File: config.mk
export PLATFORM = ihp-sg13g2
export DESIGN_NAME = demod_uart_tx
export DESIGN_NICKNAME = d
export VERILOG_FILES = /design/src/rtl/demod_uart_tx_pkg.sv /design/src/rtl/demod_uart_tx_fifo.sv /design/src/rtl/demod_uart_tx.sv
export SDC_FILE = /design/constraint.sdc
export NUM_CORES = 1
export LEC_CHECK = 0
export BUFFER_PORTS_ARGS = -buffer_cell sg13g2_buf_2
export CELL_PAD_IN_SITES_DETAIL_PLACEMENT = 0
export CELL_PAD_IN_SITES_GLOBAL_PLACEMENT = 1
export CORE_MARGIN = 25
export CORE_UTILIZATION = 30
export DETAILED_ROUTE_END_ITERATION = 16
export MAX_ROUTING_LAYER = Metal4
export PLACE_DENSITY_LB_ADDON = 0.1
export SLEW_MARGIN = 20
export SYNTH_ARGS = -nofsm -noshare
export SYNTH_HDL_FRONTEND = slang
export SYNTH_SLANG_ARGS = --single-unit
File: constraint.sdc
create_clock -name clk -period 1.7 [get_ports clk]
set_input_delay 0.085 -clock clk [delete_from_list [all_inputs] [get_ports clk]]
set_output_delay 0.085 -clock clk [all_outputs]
set_load 0.005 [all_outputs]
File: src/rtl/demod_uart_tx_pkg.sv
// rtl/demod_uart_tx_pkg.sv - shared frame geometry and serializer state encoding
package demod_uart_tx_pkg;

   localparam int FRAME_W         = 40;
   localparam int BYTES_PER_FRAME = 5;
   localparam int UART_BITS       = 10;
   localparam int DATA_BITS       = 8;

   typedef enum logic [2:0] {
      ST_IDLE  = 3'd0,
      ST_LOAD  = 3'd1,
      ST_START = 3'd2,
      ST_DATA  = 3'd3,
      ST_STOP  = 3'd4
   } uart_state_t;

endpackage

File: src/rtl/demod_uart_tx_fifo.sv
// rtl/demod_uart_tx_fifo.sv - DEPTH x WIDTH register FIFO holding whole frames
module frame_fifo #(
   parameter int DEPTH = 4,
   parameter int WIDTH = 40
) (
   input  logic                     clk,
   input  logic                     rst_n,
   input  logic                     push,
   input  logic [WIDTH-1:0]         push_data,
   input  logic                     pop,
   output logic [WIDTH-1:0]         pop_data,
   output logic                     full,
   output logic                     empty,
   output logic [$clog2(DEPTH):0]   level
);

   localparam int AW = $clog2(DEPTH);

   logic [WIDTH-1:0] mem [DEPTH];
   logic [AW:0]      wr_ptr;
   logic [AW:0]      rd_ptr;

   // Pointers carry one extra wrap bit so full and empty are distinguishable.
   assign level    = wr_ptr - rd_ptr;
   assign full     = (level == (AW+1)'(DEPTH));
   assign empty    = (level == '0);
   assign pop_data = mem[rd_ptr[AW-1:0]];

   always_ff @(posedge clk) begin
      if (push) begin
         mem[wr_ptr[AW-1:0]] <= push_data;
      end
   end

   always_ff @(posedge clk or negedge rst_n) begin
      if (!rst_n) begin
         wr_ptr <= '0;
         rd_ptr <= '0;
      end else begin
         if (push) begin
            wr_ptr <= wr_ptr + (AW+1)'(1);
         end
         if (pop && !empty) begin
            rd_ptr <= rd_ptr + (AW+1)'(1);
         end
      end
   end

endmodule

File: src/rtl/demod_uart_tx.sv
// rtl/demod_uart_tx.sv - queues validated demodulator frames and sends them as 5 UART bytes each
module demod_uart_tx
   import demod_uart_tx_pkg::*;
#(
   parameter int CLK_DIV = 52,
   parameter int DEPTH   = 4
) (
   input  logic                     clk,
   input  logic                     rst_n,
   input  logic [FRAME_W-1:0]       para_in,
   input  logic                     para_valid,
   output logic                     tx,
   output logic                     tx_busy,
   output logic [$clog2(DEPTH):0]   fifo_level,
   output logic                     overflow,
   output logic [7:0]               drop_cnt
);

   localparam int BW = (CLK_DIV > 1) ? $clog2(CLK_DIV) : 1;
   localparam logic [BW-1:0] BAUD_LAST = BW'(CLK_DIV - 1);
   localparam logic [2:0]    LAST_BYTE = 3'(BYTES_PER_FRAME - 1);
   localparam logic [2:0]    LAST_BIT  = 3'(DATA_BITS - 1);

   uart_state_t        state;
   logic [BW-1:0]      baud_cnt;
   logic [2:0]         bit_idx;
   logic [2:0]         byte_idx;
   logic [FRAME_W-1:0] shreg;
   logic [7:0]         cur_byte;

   logic               fifo_full;
   logic               fifo_empty;
   logic               push;
   logic               pop;
   logic               drop;
   logic               has_frame;
   logic               bit_end;
   logic [FRAME_W-1:0] pop_data;

   // A full FIFO still accepts a frame when the serializer drains one in the same cycle.
   assign pop       = (state == ST_LOAD);
   assign push      = para_valid && (!fifo_full || pop);
   assign drop      = para_valid && !push;
   assign has_frame = !fifo_empty || push;
   assign bit_end   = (baud_cnt == BAUD_LAST);
   assign cur_byte  = shreg[FRAME_W-1 -: 8];

   frame_fifo #(
      .DEPTH (DEPTH),
      .WIDTH (FRAME_W)
   ) u_fifo (
      .clk       (clk),
      .rst_n     (rst_n),
      .push      (push),
      .push_data (para_in),
      .pop       (pop),
      .pop_data  (pop_data),
      .full      (fifo_full),
      .empty     (fifo_empty),
      .level     (fifo_level)
   );

   always_ff @(posedge clk or negedge rst_n) begin
      if (!rst_n) begin
         overflow <= 1'b0;
         drop_cnt <= '0;
      end else if (drop) begin
         overflow <= 1'b1;
         if (drop_cnt != 8'hFF) begin
            drop_cnt <= drop_cnt + 8'd1;
         end
      end
   end

   // tx is set on the same edge that enters each state, so the line is purely registered.
   always_ff @(posedge clk or negedge rst_n) begin
      if (!rst_n) begin
         state    <= ST_IDLE;
         baud_cnt <= '0;
         bit_idx  <= '0;
         byte_idx <= '0;
         shreg    <= '0;
         tx       <= 1'b1;
         tx_busy  <= 1'b0;
      end else begin
         case (state)
            ST_IDLE: begin
               baud_cnt <= '0;
               tx       <= 1'b1;
               if (has_frame) begin
                  state   <= ST_LOAD;
                  tx_busy <= 1'b1;
               end
            end
            ST_LOAD: begin
               shreg    <= pop_data;
               byte_idx <= '0;
               baud_cnt <= '0;
               tx       <= 1'b0;
               state    <= ST_START;
            end
            ST_START: begin
               if (bit_end) begin
                  baud_cnt <= '0;
                  bit_idx  <= '0;
                  tx       <= cur_byte[0];
                  state    <= ST_DATA;
               end else begin
                  baud_cnt <= baud_cnt + BW'(1);
               end
            end
            ST_DATA: begin
               if (bit_end) begin
                  baud_cnt <= '0;
                  if (bit_idx == LAST_BIT) begin
                     tx    <= 1'b1;
                     state <= ST_STOP;
                  end else begin
                     bit_idx <= bit_idx + 3'd1;
                     tx      <= cur_byte[bit_idx + 3'd1];
                  end
               end else begin
                  baud_cnt <= baud_cnt + BW'(1);
               end
            end
            ST_STOP: begin
               if (bit_end) begin
                  baud_cnt <= '0;
                  if (byte_idx != LAST_BYTE) begin
                     byte_idx <= byte_idx + 3'd1;
                     shreg    <= shreg << 8;
                     tx       <= 1'b0;
                     state    <= ST_START;
                  end else if (has_frame) begin
                     tx    <= 1'b1;
                     state <= ST_LOAD;
                  end else begin
                     tx      <= 1'b1;
                     tx_busy <= 1'b0;
                     state   <= ST_IDLE;
                  end
               end else begin
                  baud_cnt <= baud_cnt + BW'(1);
               end
            end
            default: begin
               tx      <= 1'b1;
               tx_busy <= 1'b0;
               state   <= ST_IDLE;
            end
         endcase
      end
   end

endmodule
## After elaboration in Yosys (flattened, before gate mapping)

Memory sizes are Yosys's and may differ from the RTL's.
Index checks and enable logic that the tools add are counted.

| operators by class | value |
|---|---|
| $add $sub $neg | 7 |
| $lt $le $gt $ge | 1 |
| equal/unequal tests | 18 |
| mux-type cells | 35 |
| bitwise operators | 1 |
| reductions and logical operators | 22 |

Operator list:

| kind | count |
|---|---|
| 2-to-1 mux 40 bit | 2 |
| case mux 40 bit (2 select lines) | 1 |
| 2-to-1 mux 3 bit | 10 |
| != test 2 bit, second input constant | 9 |
| case mux 3 bit (5 select lines) | 1 |
| 2-to-1 mux 1 bit | 13 |
| adder 3 x 1 -> 3 bit, second input constant | 4 |
| case mux 3 bit (2 select lines) | 2 |
| case mux 6 bit (2 select lines) | 1 |
| AND reduction 5 bit | 2 |
| == test 3 bit, second input constant | 3 |
| adder 8 x 1 -> 8 bit, second input constant | 1 |
| != test 8 bit, second input constant | 1 |
| adder 6 x 1 -> 6 bit, second input constant | 1 |
| == test 3 x 2 -> 1 bit, second input constant | 2 |
| == test 6 bit, second input constant | 1 |
| zero test 3 bit | 2 |
| 2-to-1 mux 6 bit | 1 |
| AND reduction 3 bit | 2 |
| nonzero test 2 bit | 3 |
| OR reduction 3 bit | 2 |
| < comparator 3 x 4 -> 1 bit, second input constant | 1 |
| case mux 1 bit (4 select lines) | 1 |
| AND reduction 4 bit | 1 |
| other kinds (12) | 17 |

| storage, ports and cells | value |
|---|---|
| flip-flop bits (word level) | 72 |
| RAM bits | 160 |
| bits of input ports | 43 |
| output and inout bits | 14 |
| word-level logic and storage cells | 96 |
| memories | 1 |

Memories:

| memory | words | bits a word | read ports | clocked after memory_dff | wr ports | RTL line | text |
|---|---|---|---|---|---|---|---|
| u_fifo.mem | 4 | 40 | 1 | 0 | 1 | demod_uart_tx_fifo.sv:19 | `logic [WIDTH-1:0] mem [DEPTH];` |

## Depth between registers and ports, before layout

Gate-level depths: netlist of the first run.

| depth | value |
|---|---|
| word-level depth | 10 |
| depth in mapped cells | 9 |
| mapped depth without buffers | 5 |

## Cells and area by module

A second synthesis of the first run with hierarchy kept.

| second synthesis, totals | value |
|---|---|
| cells, all modules | 748 |
| area total of the unflattened synthesis | 19,497.3 um^2 |

Modules (own cells, without submodules):

| module | instances | cells an instance | area each (um^2) |
|---|---|---|---|
| frame_fifo | 1 | 425 | 13,283.2 |
| demod_uart_tx | 1 | 323 | 6,214.1 |

## Least setup slack after synthesis of the first run

Ideal clock, no wire load.

| timing | value |
|---|---|
| path kind | register to register |
| start | register u_fifo.rd_ptr[0] |
| end | memory u_fifo.mem[0][0] |
| library setup time | 0.122 ns |
| data arrival time | 1.172 ns |
| path slack | 0.406 ns |
| cell stages (with the launch flop) | 8 |
| buffers on the path | 2 |
| period minus slack after synthesis | 1.294 ns |
| cells stage by stage | dfrbpq_1 > buf_8 > xor2_1 > nor2_2 > a21o_2 > nor3_2 > buf_8 > mux2_1 |

| between the ends | value |
|---|---|
| longest elaborated chain between the ends | 7 |

RTL lines:

| what | RTL line | text |
|---|---|---|
| start: declaration | demod_uart_tx_fifo.sv:21 | `logic [AW:0] rd_ptr;` |
| start signal: assignment | demod_uart_tx_fifo.sv:44 | `rd_ptr <= rd_ptr + (AW+1)'(1);` |
| subtractor 3 bit | demod_uart_tx_fifo.sv:24 | `assign level = wr_ptr - rd_ptr;` |
| via fifo_level[0] | demod_uart_tx.sv:14 | `output logic [$clog2(DEPTH):0] fifo_level,` |
| == test 3 bit | demod_uart_tx_fifo.sv:25 | `assign full = (level == (AW+1)'(DEPTH));` |
| zero test 1 bit | demod_uart_tx.sv:42 | `assign push = para_valid && (!fifo_full \|\| pop);` |
| logical OR 1 bit | demod_uart_tx.sv:42 |  |
| logical AND 1 bit | demod_uart_tx.sv:42 |  |
| 2-to-1 mux 1 bit | demod_uart_tx_fifo.sv:30 | `if (push) begin` |
| 2-to-1 mux 1 bit (implied by the code) | demod_uart_tx_fifo.sv:31 | `mem[wr_ptr[AW-1:0]] <= push_data;` |
| end: declaration | demod_uart_tx_fifo.sv:19 |  |

The timed path passes the listed nets, and every way through them passes these cells.

## Worst setup path after layout of the first run

| timing | value |
|---|---|
| start | register u_fifo.rd_ptr[1] |
| end | output port fifo_level[2] |

| between the ends | value |
|---|---|
| longest elaborated chain between the ends | 1 |

RTL lines:

| what | RTL line |
|---|---|
| subtractor 3 bit | demod_uart_tx_fifo.sv:24 |
| end: declaration | demod_uart_tx.sv:14 |

Every way passes these cells.

==> results.yml, run 1 <==
synth:
  synth_area_mm2: 0.0196
  avgSynthCellArea_um2: 26.9
  synth_cell_types: 33
  synthFlopType: "dfrbpq_1"
  ys_seq_area_share_pct: 58.1
  synthCells: 727
  ys_ff_latch: 232
  ys_warn_count: 1
route:
  ant_nets: 0
  drc_errors: 0
  vias: 6148
  firstDrtPassIters: 4
  wl_per_cell_um: 32.7
  finalWirelength_um: 34500
  drt_iter0_markers: 200
  vias_per_cell: 5.82
timing:
  setup_violations: 0
  clock.fmax_mhz: 677
  tns_ns: 0
  finalCriticalPeriod_ns: 1.48
  hold_viol: 0
  whs_ns: 0.0366
  fin_crit_sh_pct: 86.9
  worst_pin_slew_ns: 0.350
  rsz0062_at_grt: "false"
  drv_fanout: 0
  slew_headroom_pct: 86.0
  slew_violations: 0
  clock-skew-final_ns: 0.00689
clocking:
  cts_tree: "built"
  clkLatencyLatePin_ns: 0.30
  htree_num_levels: 3
  cts_made_buffers: 38
  cts_buffer_depth: 3
  cts_root_buffer: "buf_8"
  path_clk_slew_ns: 0.03
  cts_num_sinks: 232
  cts_resized: 0
worst_setup_path:
  required_ns: 1.62
  endpoint_kind: "output pin"
  critPathKind: "reg -> out"
  start_kind: "flip-flop"
  cp_max_fo: 7
  cp.arrival_ns: 1.39
placement:
  portBuffers: 56
  place_congestion: 0.571
  dp_hpwl_um: 25800
die:
  rows: 67
  nWellTaps: 0
  core_area_mm2: 0.0646
  dieArea_mm2: 0.0933
  boundaryPins: 57
  initial_core_util_pct: 30.3
  die_y_um: 305
  die_w_um: 305
pwr:
  power.total_mw: 19.0
  pwr_density_cell_mw_per_mm2: 808
  ir_drop_uv: 9130
  leakage_nw: 2730
global_routing:
  track_usage_pct: 6.84
  grt_pass1_vias: 7190
  grt_pass1_wl_um: 52800
  grt_max_degree: 9
  antenna_found_initial: 0
  grt-ovfl-total: 0
final_layout:
  multiInputGateArea_mm2: 0.00737
  finalNetCount: 1099
  seqCellArea_mm2: 0.0114
  drive_above_1_share_pct: 12.8
  fillCellCount: 3951
  syn2layout_area_growth_pct: 20.4
  diodes: 0
run:
  max_cap_viol_count: 0
min_path:
  min_path_type: "in -> reg"
status:
  status: "complete, no violations"
[metrics by stage]
step,cell area [um2],setup WS (ns),utilization (%),std cells
3_5_place_dp,21200,0.216,32.9,973
6_report,23600,0.223,36.5,1057
3_3_place_gp,21200,0.239,32.9,973
2_1_floorplan,20700,0.406,-,886
4_1_cts,23500,0.0447,36.4,1051
5_1_grt,23600,0.0483,36.5,1057
[registers in the layout, indices dropped and copies added (netlist names)]
name	cells
drop_cnt	8
state	3
shreg	40
u_fifo.rd_ptr	3
byte_idx	3
tx_busy	1
u_fifo.mem	160
bit_idx	3
overflow	1
tx	1
u_fifo.wr_ptr	3
baud_cnt	6
[worst max-delay path: stages, from the launching register on]
cell and delay, ns:
dfrbpq_1 0.20, buf_1 0.23, nand2b_1 0.10, a21oi_1 0.12
xnor2_1 0.11, buf_2 0.11, buf_1 0.12, buf_2 0.10
[repair_timing]
| item | in CTS | in global routing |
|---|---|---|
| hold buffers | 37 | 3 |
| setup endpoints to repair | 0 | 1 |
| endpoints found under the hold margin | 135 | 3 |
| setup buffers | 0 | 3 |
[layer usage]
| layer | vias up | part of all wire [%] | global-route usage [%] | wire [um] |
|---|---|---|---|---|
| Metal3 | 15 | 48 | 8.55 | 16400 |
| Metal1 | 3371 | - | - | - |
| Metal4 | 0 | 0.26 | 0 | 90 |
| Metal5 | - | 0 | - | 0 |
| Metal2 | 2762 | 52 | 11.5 | 18000 |
[cell usage in the layout (no fill, tap or decap)]
| cell type | n |
|---|---|
| or4_1 | 1 |
| tiehi | 160 |
| buf_2 | 78 |
| nor2b_1 | 1 |
| a21oi_1 | 12 |
| nor2_1 | 17 |
| buf_1 | 57 |
| buf_16 | 32 |
| a21o_1 | 10 |
| nand3b_1 | 1 |
| dfrbpq_1 | 232 |
| nand3_1 | 10 |
| buf_4 | 1 |
| nand4_1 | 9 |
| mux4_1 | 41 |
| a22oi_1 | 3 |
| nor3_1 | 7 |
| nor2_2 | 3 |
| a21o_2 | 1 |
| o21ai_1 | 15 |
| nor3_2 | 4 |
| mux2_1 | 229 |
| and2_1 | 19 |
| and3_1 | 3 |
| nor4_1 | 1 |
| xor2_1 | 7 |
| nand2b_1 | 5 |
| dlygate4sd3_1 | 40 |
| or2_1 | 3 |
| a221oi_1 | 1 |
| xnor2_1 | 14 |
| inv_1 | 10 |
| nand2_1 | 12 |
| or3_1 | 2 |
| buf_8 | 16 |
[cell usage after synthesis, types with 12 or more instances]
master / n / area share (%)
mux4_1: 41 / 8.0
o21ai_1: 15 / 0.70
and2_1: 19 / 0.88
buf_1: 20 / 0.74
buf_8: 19 / 2.3
dfrbpq_1: 232 / 58
nand2_1: 12 / 0.44
mux2_1: 229 / 21
xnor2_1: 14 / 1.0
nor2_1: 17 / 0.63
a21oi_1: 12 / 0.56
[cell families after synthesis]
group / Yosys count / synth area share, %
compound gates: 42 / 2.21
xor+xnor: 21 / 1.56
buf+inv: 63 / 4.24
flops: 232 / 58.1
mux: 270 / 29.2
other cells: 1 / 0.0371
simple gates: 98 / 4.68
[worst paths after layout]
path                                               from                            to  slack [ns]  cells past startpoint
max                        u_fifo.rd_ptr[1]$_DFFE_PN0P_                 fifo_level[2]        0.22                      7
min                                          para_in[8]    u_fifo.mem[2][8]$_DFFE_PP_        0.04                      2
max reg2reg                u_fifo.wr_ptr[1]$_DFFE_PN0P_   u_fifo.mem[0][38]$_DFFE_PP_        0.26                      7
min reg2reg                        overflow$_DFFE_PN0P_          overflow$_DFFE_PN0P_        0.28                      1
max in group asynchronous                         rst_n        bit_idx[2]$_DFFE_PN0P_        1.12                      3
min in group asynchronous                         rst_n  u_fifo.rd_ptr[0]$_DFFE_PN0P_        0.22                      2
[report_power, final]
group          switching, mW  internal (mW)
clock network           1.66           3.12
logic                   1.14           2.26
registers              0.695           10.2
total                   3.50           15.5
[area by class of cell]
cell class              instances  area share, %
tie cells                     160           4.93
repair buffers                183           8.29
multi-input cells             431           31.3
flip-flops and latches        232           48.2
clock buffers                  41           7.06
inverters                      10          0.231
Note: power is estimated with default switching activity, not from simulation.
==> inputs of run 2 (changes only) <==
--- a/config.mk
+++ b/config.mk
@@ -13,6 +13,8 @@
 export DETAILED_ROUTE_END_ITERATION = 16
 export MAX_ROUTING_LAYER = Metal4
 export PLACE_DENSITY_LB_ADDON = 0.1
+export REMOVE_ABC_BUFFERS = 1
+export SKIP_CTS_REPAIR_TIMING = 1
 export SLEW_MARGIN = 20
 export SYNTH_ARGS = -nofsm -noshare
 export SYNTH_HDL_FRONTEND = slang
==> run 2 against run 1 <==
Against the previous run:
- first-iteration DRC count is 5.0% lower
- total power shrank 0.35%
- clock power barely moved
- final cell count is essentially flat
- critical path type is now reg -> reg
- highest routed layer unchanged
==> results.yml, run 2 (synthesis gave the netlist of run 1 again) <==
timing:
  finalCriticalPeriod_ns: 1.53
  hold_viol: 0
  whs_ns: 0.0318
  worst_slack_ns: 0.169
  rsz0062_at_grt: "false"
  slew_headroom_pct: 84.5
  slew_violations: 0
  setup_violations: 0
  drv_fanout: 0
  fin_crit_sh_pct: 90.1
  worst_pin_slew_ns: 0.390
  clock.fmax_mhz: 653
  clock-skew-final_ns: 0.00942
global_routing:
  grt_max_degree: 9
  track_usage_pct: 6.80
  grt_pass1_wl_um: 52200
  grt-ovfl-total: 0
  antenna_found_initial: 0
  grt_pass1_vias: 6909
worst_setup_path:
  ff2ff_setup_slack_ns: 0.17
  start_kind: "flip-flop"
  cp.arrival_ns: 1.70
  required_ns: 1.87
  cp_max_fo: 8
  critPathKind: "reg -> reg"
  reg2regPathDepth: 7
  rr_startpoint: "byte_idx[2]$_DFFE_PN0P_"
  r2r-end: "shreg[28]$_DFFE_PN0P_"
  endpoint_kind: "flip-flop"
clocking:
  cts_buffer_depth: 3
  clkLatencyLatePin_ns: 0.29
  cts_root_buffer: "buf_8"
  cts_made_buffers: 38
  cts_tree: "built"
  path_clk_slew_ns: 0.03
  htree_num_levels: 3
  cts_num_sinks: 232
placement:
  dp_hpwl_um: 25200
  dpl_worst_slack_ns: 0.139
  portBuffers: 56
  place_congestion: 0.595
final_layout:
  fillCellCount: 3933
  largest_reg_flops: 160
  diodes: 0
  final_cell_mix: "dfrbpq_1, mux2_1, tiehi"
  final_core_util_pct: 36.5
  drive_above_1_share_pct: 12.8
  finalNetCount: 1100
  syn2layout_area_growth_pct: 20.4
  final_common_cell: "dfrbpq_1"
die:
  dieArea_mm2: 0.0933
  nWellTaps: 0
  die_w_um: 305
  rows: 67
  die_y_um: 305
  initial_core_util_pct: 30.3
  core_area_mm2: 0.0646
  boundaryPins: 57
status:
  status: "complete, no violations"
route:
  drt_iter0_markers: 190
  drc_errors: 0
  vias: 6185
  firstDrtPassIters: 4
  finalWirelength_um: 34600
  vias_per_cell: 5.85
  wl_per_cell_um: 32.7
  ant_nets: 0
min_path:
  min_to: "u_fifo.mem[2][8]$_DFFE_PP_"
  min_path_type: "in -> reg"
  worstHoldStart: "para_in[8]"
  hold_depth: 2
pwr:
  ir_drop_uv: 5490
  pwr_density_cell_mw_per_mm2: 805
  leakage_nw: 2730
run:
  max_cap_viol_count: 0
-- run 2: worst max-delay path by stage --
stage / cells after the start / endpoint / from / slack [ns]
after floorplan: 5 / u_fifo.mem[3][0]$_DFFE_PP_ / u_fifo.rd_ptr[0]$_DFFE_PN0P_ / -1.98
after global placement: 6 / shreg[28]$_DFFE_PN0P_ / byte_idx[1]$_DFFE_PN0P_ / 0.12
after detailed placement: 7 / shreg[28]$_DFFE_PN0P_ / byte_idx[2]$_DFFE_PN0P_ / 0.14
after CTS: 7 / shreg[28]$_DFFE_PN0P_ / byte_idx[2]$_DFFE_PN0P_ / 0.12
after global routing: 7 / shreg[28]$_DFFE_PN0P_ / byte_idx[2]$_DFFE_PN0P_ / 0.01
final: 7 / shreg[28]$_DFFE_PN0P_ / byte_idx[2]$_DFFE_PN0P_ / 0.17
-- run 2: worst max-delay path: stages (launching register included) --
cell and delay (ns):
dfrbpq_1 0.18, inv_1 0.04, nor3_1 0.24, nor3_2 0.08, nor2_1 0.32, buf_4 0.25, buf_4 0.13, mux2_1 0.16
-- run 2: cell type report --
type | instances | area, um2 | share of cell area, %
flip-flops and latches | 232 | 11400 | 48.2
inverters | 10 | 54.4 | 0.231
multi-input cells | 431 | 7370 | 31.3
repair buffers | 184 | 1950 | 8.27
tie cells | 160 | 1160 | 4.93
clock buffers | 41 | 1660 | 7.06
-- run 2: stage by stage --
step / TNS (ns) / total power, mW / cells / instance area (um2)
after global placement: 0 / 14.3 / 976 / 21200
after detailed placement: 0 / 14.3 / 976 / 21200
final: 0 / 19.0 / 1058 / 23600
after floorplan: -319.70 / 13.3 / 833 / 20000
after global routing: 0 / 19.9 / 1058 / 23600
after CTS: 0 / 19.1 / 1017 / 22900
-- run 2: report_power, final --
group | switching [mW] | total [mW] | internal [mW]
clock | 1.67 | 4.79 | 3.12
combinational | 1.12 | 3.34 | 2.21
sequential | 0.683 | 10.8 | 10.2
total | 3.48 | 19.0 | 15.5
-- run 2: per-layer routing --
metal,GRT usage [%],wire length [um]
Metal2,11.2,17800
Metal3,8.71,16800
Metal4,0,75
Metal5,-,0
==> inputs of run 3 (changes only) <==
--- a/config.mk
+++ b/config.mk
@@ -5,6 +5,8 @@
 export SDC_FILE = /design/constraint.sdc
 export NUM_CORES = 1
 export LEC_CHECK = 0
+export ABC_AREA = 1
+export ABC_CLOCK_PERIOD_IN_PS = 1700
 export BUFFER_PORTS_ARGS = -buffer_cell sg13g2_buf_2
 export CELL_PAD_IN_SITES_DETAIL_PLACEMENT = 0
 export CELL_PAD_IN_SITES_GLOBAL_PLACEMENT = 1
==> run 3 against run 2 <==
Against the previous run:
- global-route usage grew 1.3 points
- highest routed layer unchanged
- clock skew grew 0.0068 ns
- critical endpoint is now u_fifo.mem[0][38]$_DFFE_PP_
- total power shrank 0.44%
==> results.yml, run 3 <==
worst_setup_path:
  required_ns: 1.89
  crit_path_cell_trace: "xor2_1 -> nor2_1 -> inv_1 -> nor2_2 -> nand2_2 -> nand2_2 -> nor3_2 -> buf_2 -> buf_1 -> nand2_2 -> nand2_2"
  reg2regPathDepth: 11
  worst_path_largest_cell_delay_ns: 0.25
  r2r-end: "u_fifo.mem[0][38]$_DFFE_PP_"
  endpoint_kind: "flip-flop"
  path_common_cell: "nand2_2"
  critPathKind: "reg -> reg"
  ff2ff_setup_slack_ns: 0.16
  start_kind: "flip-flop"
  rr_startpoint: "u_fifo.wr_ptr[0]$_DFFE_PN0P_"
  cp_max_fo: 8
  cp_slowest_cell: "dfrbpq_1"
  critical_path_buf_inv_count: 3
  crit_family: "simple AND/OR/NAND/NOR gates"
  cp.arrival_ns: 1.73
die:
  die_w_um: 317
  dieArea_mm2: 0.100
  rows: 70
  core_area_mm2: 0.0704
  boundaryPins: 57
  die_y_um: 317
  initial_core_util_pct: 30.4
  nWellTaps: 0
final_layout:
  final_common_cell: "nand2_1"
  fillCellCount: 4572
  drive_above_1_share_pct: 24.7
  multiInputGateArea_mm2: 0.00854
  final_cell_mix: "nand2_1, nand2_2, dfrbpq_1"
  finalNetCount: 1729
  finalNonFillerCells: 1687
  syn2layout_area_growth_pct: 20.9
  largest_reg_flops: 160
  seqCellArea_mm2: 0.0114
  diodes: 0
timing:
  finalCriticalPeriod_ns: 1.54
  setup_violations: 0
  worst_pin_slew_ns: 0.284
  hold_viol: 0
  clock-skew-final_ns: 0.0162
  clock.fmax_mhz: 649
  drv_fanout: 0
  slew_violations: 0
  slew_headroom_pct: 88.7
  fin_crit_sh_pct: 90.6
  rsz0062_at_grt: "false"
clocking:
  path_clk_slew_ns: 0.03
  cts_root_buffer: "buf_8"
  htree_num_levels: 3
  clkLatencyLatePin_ns: 0.31
  cts_made_buffers: 38
  cts_buffer_depth: 3
  cts_num_sinks: 232
  cts_tree: "built"
global_routing:
  track_usage_pct: 8.06
  grt-ovfl-total: 0
  grt_max_degree: 9
  grt_pass1_wl_um: 68100
  antenna_found_initial: 0
  grt_pass1_vias: 9687
synth:
  synth_top_area_cell: "dfrbpq_1"
  synth_area_mm2: 0.0214
  ys_ff_latch: 232
  synthCells: 1323
  yosys-top-cells-count: "nand2_1, nand2_2, dfrbpq_1"
  yosys.area.top_type_share_pct: 53.2
  ys_seq_area_share_pct: 53.2
  ys_warn_count: 1
  synth_cell_types: 30
  synthFlopType: "dfrbpq_1"
  synthTopCellsByArea: "dfrbpq_1, nand2_2, nand2_1"
  avgSynthCellArea_um2: 16.1
  yosys.cell_count.top_type: "nand2_1"
route:
  drt-metal2-wl_um: 23300
  route.metal4.wl_um: 193
  wl_per_cell_um: 26.5
  vias: 8856
  drt_iter0_markers: 206
  drc_errors: 0
  vias_per_cell: 5.25
  ant_nets: 0
  finalWirelength_um: 44700
  dr_wl_metal3_um: 21200
  firstDrtPassIters: 4
placement:
  dp_hpwl_um: 34100
  portBuffers: 56
  place_congestion: 0.581
  dp_cells: 1604
pwr:
  pwr_density_cell_mw_per_mm2: 731
  ir_drop_uv: 11600
  combPwrFrac_pct: 18.9
  p_sw_share_pct: 21.9
  power.total_mw: 18.9
  power.internal_mw: 14.8
  leakage_nw: 2920
  clkPwrFrac_pct: 25.5
  pwr-share-seq_pct: 55.6
  power_switching_mw: 4.14
run:
  max_cap_viol_count: 0
status:
  status: "complete, no violations"
min_path:
  min_path_type: "in -> reg"
  worstHoldStart: "para_valid"
  hold_depth: 3
  min_to: "u_fifo.wr_ptr[0]$_DFFE_PN0P_"
==> run 3: changes by cell type in the layout (fill, tap and decap cells not counted), moves of 58 or more <==
| cell | before | now |
|---|---|---|
| nand2_2 | 0 | 246 |
| nand2b_1 | 5 | 101 |
| nand2_1 | 12 | 253 |
| o21ai_1 | 15 | 73 |
| inv_1 | 10 | 83 |
| mux2_1 | 229 | 0 |
==> run 3: power groups by stage <==
stage / clock network [mW] / registers [mW] / logic [mW]
floorplan: 0 / 10.4 / 2.50
global placement: 0 / 10.6 / 3.54
detailed placement: 0 / 10.6 / 3.56
CTS: 4.92 / 10.5 / 3.58
global route: 5.14 / 10.7 / 4.03
finish: 4.82 / 10.5 / 3.57
==> run 3: per-layer routing <==
layer	vias up	share of wire (%)	GRT usage [%]
Metal1	4948	-	-
Metal3	31	47	10.4
Metal4	0	0.43	0
Metal5	-	0	-
Metal2	3877	52	13.2
==> run 3: final cells by class <==
cell class	instances	area share, %
sequential	232	44.0
multi-input combinational	925	33.1
timing repair buffer	240	9.99
clock buffer	41	6.44
tie	160	4.50
inverter	89	1.97
==> run 3: stage by stage <==
stage | hold slack, ns | setup TNS [ns] | util (%) | worst slack [ns] | area (um2)
final | 0.0433 | 0 | 36.7 | 0.159 | 25800
after global routing | 0.0153 | 0 | 36.7 | 0.0115 | 25800
after CTS | -0.0590 | 0 | 35.7 | 0.0285 | 25100
after detailed placement | 0.277 | 0 | 33.3 | 0.0541 | 23500
after global placement | 0.276 | 0 | 33.3 | 0.0470 | 23500
after floorplan | 0.177 | -175.34 | - | -1.53 | 21600
==> run 3: kinds of logic (layout without fill, tap and decap cells) <==
kind of cell | after synthesis | after routing | share of synthesized area [%]
buf+inv | 165 | 370 | 6.79
other cells | 1 | 160 | 0.0340
xor+xnor | 15 | 15 | 1.02
compound gates | 158 | 158 | 7.22
flops | 232 | 232 | 53.2
simple gates | 752 | 752 | 31.7
==> run 3: worst max path at each step <==
stage,from,to,cells after the start
3_3_place_gp,u_fifo.rd_ptr[0]$_DFFE_PN0P_,shreg[24]$_DFFE_PN0P_,9
2_1_floorplan,u_fifo.rd_ptr[0]$_DFFE_PN0P_,u_fifo.wr_ptr[2]$_DFFE_PN0P_,8
3_5_place_dp,u_fifo.rd_ptr[0]$_DFFE_PN0P_,shreg[24]$_DFFE_PN0P_,9
5_1_grt,u_fifo.rd_ptr[2]$_DFFE_PN0P_,u_fifo.mem[0][34]$_DFFE_PP_,10
4_1_cts,u_fifo.rd_ptr[0]$_DFFE_PN0P_,shreg[24]$_DFFE_PN0P_,9
6_report,u_fifo.wr_ptr[0]$_DFFE_PN0P_,u_fifo.mem[0][38]$_DFFE_PP_,11
==> run 3: worst reg2reg max path: stages (launching register included) <==
cell and delay, ns:
dfrbpq_1 0.25, xor2_1 0.17, nor2_1 0.07, inv_1 0.07
nor2_2 0.06, nand2_2 0.05, nand2_2 0.13, nor3_2 0.13
buf_2 0.22, buf_1 0.17, nand2_2 0.06, nand2_2 0.03
